$ cat src/rtl/cs4_pkg.sv
`default_nettype none
`timescale 1ns/1ps
// ============================================================================
// Module   : cs4_pkg
// Purpose  : Shared opcodes, FSM encoding and opcode-field constants for the
//            computador_simple4 accumulator CPU.
// Revision : 1.0  initial release
// ============================================================================
package cs4_pkg;

    localparam int OP_W = 3;

    localparam logic [OP_W-1:0] OP_HALT = 3'd0;
    localparam logic [OP_W-1:0] OP_LDA  = 3'd1;
    localparam logic [OP_W-1:0] OP_STA  = 3'd2;
    localparam logic [OP_W-1:0] OP_ADD  = 3'd3;
    localparam logic [OP_W-1:0] OP_SUB  = 3'd4;
    localparam logic [OP_W-1:0] OP_JMP  = 3'd5;
    localparam logic [OP_W-1:0] OP_JZ   = 3'd6;
    localparam logic [OP_W-1:0] OP_JN   = 3'd7;

    localparam logic [15:0] ICOUNT_MAX = 16'hFFFF;

    typedef enum logic [1:0] {
        ST_IDLE   = 2'd0,
        ST_FETCH  = 2'd1,
        ST_EXEC   = 2'd2,
        ST_HALTED = 2'd3
    } state_t;

endpackage
`default_nettype wire

$ cat src/rtl/cs4_mem.sv
`default_nettype none
`timescale 1ns/1ps
// ============================================================================
// Module   : cs4_mem
// Purpose  : Unified program/data RAM, combinational read, synchronous write.
// Revision : 1.0  initial release
// ============================================================================
module cs4_mem
    import cs4_pkg::*;
#(
    parameter int DW = 16,
    parameter int AW = 8
) (
    input  logic          clk,
    input  logic          we,
    input  logic [AW-1:0] waddr,
    input  logic [DW-1:0] wdata,
    input  logic [AW-1:0] raddr,
    output logic [DW-1:0] rdata
);

    localparam int DEPTH = 1 << AW;

    // Contents survive reset; the host is expected to preload them.
    logic [DW-1:0] r_mem [DEPTH];

    always_ff @(posedge clk) begin
        if (we) begin
            r_mem[waddr] <= wdata;
        end
    end

    assign rdata = r_mem[raddr];

endmodule
`default_nettype wire

$ cat src/rtl/computador_simple4.sv
`default_nettype none
`timescale 1ns/1ps
// ============================================================================
// Module   : computador_simple4
// Purpose  : Multicycle (FETCH/EXEC) accumulator CPU with host load port.
// Revision : 1.0  initial release
// ============================================================================
module computador_simple4
    import cs4_pkg::*;
#(
    parameter int DW = 16,
    parameter int AW = 8
) (
    input  logic          clk,
    input  logic          reset,
    input  logic          start,
    input  logic          load_en,
    input  logic [AW-1:0] load_addr,
    input  logic [DW-1:0] load_data,
    output logic [DW-1:0] acc,
    output logic [AW-1:0] pc,
    output logic          busy,
    output logic          halted,
    output logic          carry,
    output logic [15:0]   icount
);

    state_t          r_state;
    logic [DW-1:0]   r_acc;
    logic [AW-1:0]   r_pc;
    logic [AW-1:0]   r_ia;
    logic [OP_W-1:0] r_op;
    logic            r_carry;
    logic [15:0]     r_icount;

    logic [AW-1:0]   w_raddr;
    logic [DW-1:0]   w_rdata;
    logic            w_ready;
    logic            w_host_we;
    logic            w_sta_we;
    logic            w_we;
    logic [AW-1:0]   w_waddr;
    logic [DW-1:0]   w_wdata;
    logic [DW:0]     w_sum;
    logic [DW:0]     w_diff;
    logic            w_zero;
    logic            w_neg;

    // The single read port serves the fetch in FETCH and the operand in EXEC.
    assign w_raddr   = (r_state == ST_EXEC) ? r_ia : r_pc;
    assign w_ready   = (r_state == ST_IDLE) || (r_state == ST_HALTED);
    assign w_host_we = w_ready && load_en;
    assign w_sta_we  = (r_state == ST_EXEC) && (r_op == OP_STA);
    assign w_we      = (w_host_we || w_sta_we) && reset;
    assign w_waddr   = w_sta_we ? r_ia  : load_addr;
    assign w_wdata   = w_sta_we ? r_acc : load_data;

    assign w_sum  = {1'b0, r_acc} + {1'b0, w_rdata};
    assign w_diff = {1'b0, r_acc} - {1'b0, w_rdata};
    assign w_zero = (r_acc == '0);
    assign w_neg  = r_acc[DW-1];

    cs4_mem #(
        .DW (DW),
        .AW (AW)
    ) u_mem (
        .clk   (clk),
        .we    (w_we),
        .waddr (w_waddr),
        .wdata (w_wdata),
        .raddr (w_raddr),
        .rdata (w_rdata)
    );

    always_ff @(posedge clk or negedge reset) begin
        if (!reset) begin
            r_state  <= ST_IDLE;
            r_acc    <= '0;
            r_pc     <= '0;
            r_ia     <= '0;
            r_op     <= OP_HALT;
            r_carry  <= 1'b0;
            r_icount <= '0;
        end else begin
            case (r_state)
                ST_IDLE, ST_HALTED: begin
                    if (start) begin
                        r_state  <= ST_FETCH;
                        r_acc    <= '0;
                        r_pc     <= '0;
                        r_carry  <= 1'b0;
                        r_icount <= '0;
                    end
                end
                ST_FETCH: begin
                    r_op    <= w_rdata[DW-1 -: OP_W];
                    r_ia    <= w_rdata[AW-1:0];
                    r_pc    <= r_pc + 1'b1;
                    r_state <= ST_EXEC;
                end
                ST_EXEC: begin
                    if (r_icount != ICOUNT_MAX) begin
                        r_icount <= r_icount + 16'd1;
                    end
                    r_state <= (r_op == OP_HALT) ? ST_HALTED : ST_FETCH;
                    case (r_op)
                        OP_LDA: r_acc <= w_rdata;
                        OP_ADD: {r_carry, r_acc} <= w_sum;
                        OP_SUB: {r_carry, r_acc} <= w_diff;
                        OP_JMP: r_pc <= r_ia;
                        OP_JZ:  if (w_zero) r_pc <= r_ia;
                        OP_JN:  if (w_neg)  r_pc <= r_ia;
                        default: ;
                    endcase
                end
                default: r_state <= ST_IDLE;
            endcase
        end
    end

    assign acc    = r_acc;
    assign pc     = r_pc;
    assign busy   = (r_state == ST_FETCH) || (r_state == ST_EXEC);
    assign halted = (r_state == ST_HALTED);
    assign carry  = r_carry;
    assign icount = r_icount;

endmodule
`default_nettype wire

$ cat config.mk
export PLATFORM = ihp-sg13g2
export DESIGN_NAME = computador_simple4
export DESIGN_NICKNAME = d
export VERILOG_FILES = /design/src/rtl/cs4_pkg.sv /design/src/rtl/cs4_mem.sv /design/src/rtl/computador_simple4.sv
export SDC_FILE = /design/constraint.sdc
export NUM_CORES = 2
export LEC_CHECK = 0
export BUFFER_PORTS_ARGS = -buffer_cell sg13g2_buf_4
export CORE_MARGIN = 25
export CORE_UTILIZATION = 25
export CTS_CLUSTER_SIZE = 5
export DETAILED_ROUTE_END_ITERATION = 8
export PLACE_DENSITY = 0.38
export SLEW_MARGIN = 20
export SYNTH_ARGS = -nofsm -noshare
export SYNTH_HDL_FRONTEND = slang
export SYNTH_SLANG_ARGS = --single-unit
$ cat constraint.sdc
create_clock -name clk -period 3.55 [get_ports clk]
set_clock_uncertainty 0.1 [all_clocks]
set_input_delay 0.1775 -clock clk [delete_from_list [all_inputs] [get_ports clk]]
set_output_delay 0.1775 -clock clk [all_outputs]
set_load 0.02 [all_outputs]
After elaboration in Yosys (flattened, before gate mapping)
Memories as Yosys holds them, arrays and structs flattened.
Index checks and enable logic that the tools add are counted.
- register bits: 54
- memory bits (writable): 4096
- bits of input ports: 28
- output and inout bits: 43
- word-level logic and storage cells: 66
- memories: 1
- memories (name ; words ; width ; rd ports ; clocked after memory_dff ; write ports ; line ; text):
    u_mem.r_mem ; 256 ; 16 ; 1 ; 0 ; 1 ; cs4_mem.sv:25 ; logic [DW-1:0] r_mem [DEPTH];
- add/subtract/negate cells: 4
- equality and inequality tests: 18
- mux-type cells: 21
- reductions and logical operators: 15
- operators with widths (operator ; number):
    $pmux 16 s2 ; 2
    $mux 16 ; 3
    $pmux 16 s3 ; 1
    $pmux 8 s3 ; 2
    $mux 8 ; 5
    $add 16x16->17 ; 1
    $sub 16x16->17 ; 1
    $add 16x1->16 const B ; 1
    $logic_not 16->1 ; 1
    $ne 16x16->1 const B ; 1
    $eq 3x3->1 const B ; 4
    $reduce_and 3->1 ; 3
    $add 8x1->8 const B ; 1
    $ne 4x1->1 const B ; 2
    $eq 3x2->1 const B ; 2
    $ne 3x3->1 const B ; 2
    $pmux 2 s3 ; 1
    $eq 2x2->1 const B ; 2
    $mux 2 ; 2
    $pmux 1 s2 ; 2
    $reduce_and 4->1 ; 1
    $eq 3x1->1 const B ; 1
    $logic_and 1x1->1 ; 3
    $logic_not 3->1 ; 1
    other kinds (9) ; 13

Longest topological paths before layout
- depth in word-level cells: 7
- gate-level depth with buffers: 32
- mapped depth without buffers: 19

Hierarchy
A second synthesis with hierarchy kept.
- cells, all modules: 12973
- area, all modules: 363167.7 um2
- by module, submodules not included (module ; instances ; cells each ; area an instance (um2)):
    cs4_mem ; 1 ; 12304 ; 354385.2
    computador_simple4 ; 1 ; 669 ; 8782.5

Worst setup path after synthesis
No wires, ideal clock.
- kind: register -> register
- from: reg r_state[1]
- to: reg r_acc[14] (netlist: acc[14])
- library setup time: 122 ps
- arrival: 3181 ps
- data required time: 3328 ps
- slack: 147 ps
- stages on the path, launching flop included: 28
- buffers on the path: 14
- period minus slack after synthesis: 3403 ps
- cell sequence: dfrbpq_1 -> buf_8 -> nor2b_2 -> buf_8 -> mux2_1 -> buf_8 -> buf_16 -> buf_16 -> buf_16 -> buf_16 -> buf_8 -> buf_8 -> buf_8 -> buf_8 -> buf_4 -> buf_4 -> mux4_1 -> mux4_1 -> mux4_1 -> mux4_1 -> buf_4 -> inv_1 -> o21ai_1 -> a221oi_1 -> nor2b_2 -> a221oi_1 -> o21ai_1 -> mux2_1
- cells in the longest elaborated chain, start to end: 6
- elaborated cells on any way between the ends: 14
- those cells by class: add/sub: 2; eq/ne: 4; mux: 3; reduce/logical: 4; memory: 1
- RTL lines (what ; line ; text):
    start: declaration ; computador_simple4.sv:28 ; state_t r_state;
    start signal: assignment ; computador_simple4.sv:105 ; r_state <= (r_op == OP_HALT) ? ST_HALTED : ST_FETCH;
    $eq 2x2->1 ; computador_simple4.sv:50, computador_simple4.sv:85 ;
    $mux 8 ; computador_simple4.sv:50 ; assign w_raddr = (r_state == ST_EXEC) ? r_ia : r_pc;
    $mem_v2 256x16 ; -- ;
    $sub 16x16->17 / $add 16x16->17 (equally long branches) ; computador_simple4.sv:59, computador_simple4.sv:58 ;
    $pmux 16 s3 ; computador_simple4.sv:106 ; case (r_op)
    $pmux 16 s2 ; computador_simple4.sv:85 ; case (r_state)
    end signal: assignment ; computador_simple4.sv:107 ; OP_LDA: r_acc <= w_rdata;
    end signal: assignment ; computador_simple4.sv:108 ; OP_ADD: {r_carry, r_acc} <= w_sum;
    end signal: assignment ; computador_simple4.sv:109 ; OP_SUB: {r_carry, r_acc} <= w_diff;
    end: declaration ; computador_simple4.sv:29 ; logic [DW-1:0] r_acc;
Several ways; a longest one is shown, not always the timed one.
A chain may end at the register's enable or synchronous reset.

Worst setup path in the final report
- from: reg r_state[1]
- to: reg r_carry (netlist: carry)
- cells in the longest elaborated chain, start to end: 6
- elaborated cells on any way between the ends: 14
- those cells by class: add/sub: 2; eq/ne: 4; mux: 3; reduce/logical: 4; memory: 1
- RTL lines (what ; line ; text):
    $eq 2x2->1 ; computador_simple4.sv:50, computador_simple4.sv:85 ;
    $mux 8 ; computador_simple4.sv:50 ;
    $mem_v2 256x16 ; -- ;
    $sub 16x16->17 / $add 16x16->17 (equally long branches) ; computador_simple4.sv:59, computador_simple4.sv:58 ;
    $pmux 1 s2 ; computador_simple4.sv:106 ;
    $pmux 1 s2 ; computador_simple4.sv:85 ;
    end signal: assignment ; computador_simple4.sv:108 ;
    end signal: assignment ; computador_simple4.sv:109 ;
    end: declaration ; computador_simple4.sv:33 ; logic r_carry;
Several ways; a longest one is shown, not always the timed one.

==> summary.txt <==
Outcome
  – Status: finished, violations left
  – Violated checks: fanout limit, setup timing

Route
  – Routed WL: 1200000 um
  – Metal2 WL: 565000 um
  – DR vias: 159k
  – Metal3 wire len: 594000 um
  – DR WL/cell: 45.7 um
  – 1st-iter DRT viols: 8977
  – Vias per cell: 6.05
  – Post-DRT Antenna Nets: 0
  – Uppermost layer routed: Metal5
  – DR pass1 iterations: 5
  – DR WL Metal4: 34500 um
  – Drt drc: 0

Cells and area
  – Nets: 26.2k
  – Share of cells above drive strength 1: 12.3%
  – Most frequent cells in the layout: 4150 x dfrbpq_1, 4096 x tiehi, 3412 x nor2_1
  – Most common cell after layout, fill and taps aside: dfrbpq_1
  – Final std cells w/o fill: 26.2k
  – Area grow syn2layout: 30.1%
  – Final Core Density: 32.6%

Global routing
  – GRT overflow: 0
  – Largest net degree at the start of global routing: 17
  – Antenna violations before repair: 70
  – First-pass GRT wire length: 1590000 um
  – Vias in the first global route: 162k
  – Total Routing Usage GR: 9.60%

Clocking
  – Clk buf depth: 5
  – Clock latency at the later pin of the worst-skew pair: 0.69 ns
  – Total clock sinks: 4150
  – CTS tree: built
  – CTS Root Buffer Type: buf_16
  – Clock-pin slew on the worst setup and hold paths: 0.03 ns
  – Htree depth: 7
  – CTS buffer count: 1027

Die
  – Die Ht: 1250 um
  – Cell Rows: 317
  – Core Region: 1440000 um^2
  – Die ar.: 1560000 um^2
  – Die Wd: 1250 um
  – IO Pins: 71
  – N_taps: 0
  – Starting Density: 25.1%

Synthesis
  – Sequential area share after synthesis: 56.4%
  – Leading area contributor after synthesis: dfrbpq_1
  – Syn avg cell area: 19.2 um^2
  – Post-Synthesis Cells: 18.8k
  – YS warnings: 1
  – Synth Register Bits: 4150
  – Post-Syn Area: 360000 um^2
  – Netlist cell types: 42
  – Ranking of synthesized cells by area: dfrbpq_1 56%, mux4_1 9.0%, a21oi_1 7.8%
  – Synth Flop Type: dfrbpq_1
  – Post-synth top area share: 56.4%

Critical path
  – Worst stage delay on the critical path: 0.88 ns
  – Worst Path Arrival: 5.31 ns
  – Critical path's top delay family: compound AO/OA/AOI/OAI gates
  – WP data required: 3.99 ns
  – Buf+Inv Stages, Crit Path: 12
  – CP max stage cell: a221oi_1
  – WS Path Type: reg -> reg
  – CP most frequent cell: buf_16
  – Setup crit end kind: flop
  – Startpoint Class: flop
  – Worst-path maximum fanout: 5

STA
  – Final TNS setup: -14.87 ns
  – Tmin final: 4.88 ns
  – Worst Tran Pin Value: 1.11 ns
  – Max-slew violation count: 0
  – Max-fanout violation count: 11
  – Max Freq: 205 MHz
  – Unrepaired setup endpoints after global routing: true
  – Final period util: 137%
  – Crit path setup slack, layout: -1.33 ns
  – # setup viols final: 16
  – Slew margin rel.: 55.8%
  – Fin. Hold Viols: 0

Power and ir drop
  – Cell Pwr Density: 389 nW/um^2
  – Clk network pwr share: 34.8%
  – Reg power frac: 37.8%
  – Internal power: 137 mW
  – Leakage: 63700 nW
  – Switch Pwr: 45.0 mW
  – Sw frac: 24.7%
  – IR drop worst, VDD: 17.2 mV
  – Logic pwr share: 27.4%

Placed design
  – Input/output buffers: 70
  – Post-DP HPWL: 948000 um
  – Placed cells: 25.0k
  – RePlAce Congestion: 0.514
  – Pre-CTS setup slack: -1.64 ns

Run
  – Max cap viols: 0

Hold path
  – Hold Path Class: reg -> reg
worst reg2reg max path, delay by kind of cell (launching register included):
family,cells,stage delay (ns)
and+or+nand+nor,9,1.25
muxes,2,0.33
buffers and inverters,12,1.32
DFF,1,0.18
AOI/OAI and AO/OA,7,1.55
per-layer routing:
layer	global-route usage (%)	vias up
Metal5	0.126	-
Metal4	0.337	137
Metal3	17.6	2762
Metal2	20.6	75800
Metal1	-	79800
cells in the mapped netlist, types with 8 or more instances:
cell and count:
xnor2_1 11, dfrbpq_1 4150, nand4_1 96, a22oi_1 158, nand2_1 1698, mux4_1 847
and3_1 17, a221oi_1 136, a21o_1 53, a21oi_1 3083, and4_1 20, buf_4 160
buf_1 1589, nand3b_1 18, buf_8 227, nor2b_1 43, or4_1 46, inv_1 202
nand2b_1 102, buf_2 214, nor2_2 14, o21ai_1 1413, and2_1 71, mux2_1 549
nor4_1 44, buf_16 32, nor4_2 8, nor2_1 3421, nor3_1 62, nand3_1 199
or2_1 41, a21oi_2 8
registers in the layout, indices dropped and copies added, names as in the netlist:
| name | count |
|---|---|
| carry | 1 |
| pc | 8 |
| icount | 16 |
| r_state | 2 |
| acc | 16 |
| r_op | 3 |
| u_mem.r_mem | 4096 |
| r_ia | 8 |
final timing paths:
path                                                       end  depth (start not counted)  slack [ns]                            from
worst max-delay path                         carry$_DFFE_PN0P_                         30       -1.33          r_state[1]$_DFFE_PN0P_
worst min-delay path            u_mem.r_mem[237][13]$_DFFE_PP_                          2        0.18  u_mem.r_mem[237][13]$_DFFE_PP_
worst max register to register               carry$_DFFE_PN0P_                         30       -1.33          r_state[1]$_DFFE_PN0P_
worst min register to register  u_mem.r_mem[237][13]$_DFFE_PP_                          2        0.18  u_mem.r_mem[237][13]$_DFFE_PP_
max in group asynchronous                icount[0]$_DFFE_PN0P_                          5        2.01                           reset
min in group asynchronous               icount[13]$_DFFE_PN0P_                          3        0.53                           reset
what timing repair did:
item                                   4_1_cts  5_1_grt
cloned                                       0        0
hold buffers                                26        1
endpoints found under the hold margin      339        6
gates resized for setup                    148      124
pin swaps                                   29       51
setup buffers                               52       28
setup endpoints to repair                   24      441
power by group through the flow:
stage,Clock (mW),Sequential [mW],Combinational (mW)
final,63.5,68.9,50.0
after detailed placement,0,69.4,48.7
after global routing,66.0,69.1,52.8
after global placement,0,69.4,48.8
after floorplan,0,68.9,28.4
after CTS,63.8,68.9,49.5
metrics by stage:
| step | hold slack (ns) | cell area [um^2] | power (mW) |
|---|---|---|---|
| detailed placement | 0.175 | 416000 | 118 |
| floorplan | 0.162 | 390000 | 97.3 |
| global placement | 0.171 | 416000 | 118 |
| CTS | 0.0150 | 467000 | 182 |
| global route | 0.00345 | 468000 | 188 |
| finish | 0.179 | 469000 | 182 |
cell type report:
cell class                      instances  area, um^2
Tie cell                             4096       29700
Fill cell                           92000      969000
Multi-Input combinational cell      12200      133000
Timing Repair Buffer                 4463       51400
Sequential cell                      4150      203000
Antenna cell                           34         185
Inverter                              205        1120
Clock buffer                         1090       49400
kinds of logic after synthesis:
| family | Yosys count | share of synthesized area [%] |
|---|---|---|
| and+or+nand+nor | 5922 | 12.6 |
| DFF | 4150 | 56.4 |
| buffers and inverters | 2427 | 6.59 |
| other | 1 | 0.00202 |
| muxes | 1396 | 11.7 |
| AOI/OAI and AO/OA | 4854 | 12.6 |
| xor gates and xnor gates | 12 | 0.0484 |
Note: power is estimated with default switching activity, not from simulation.
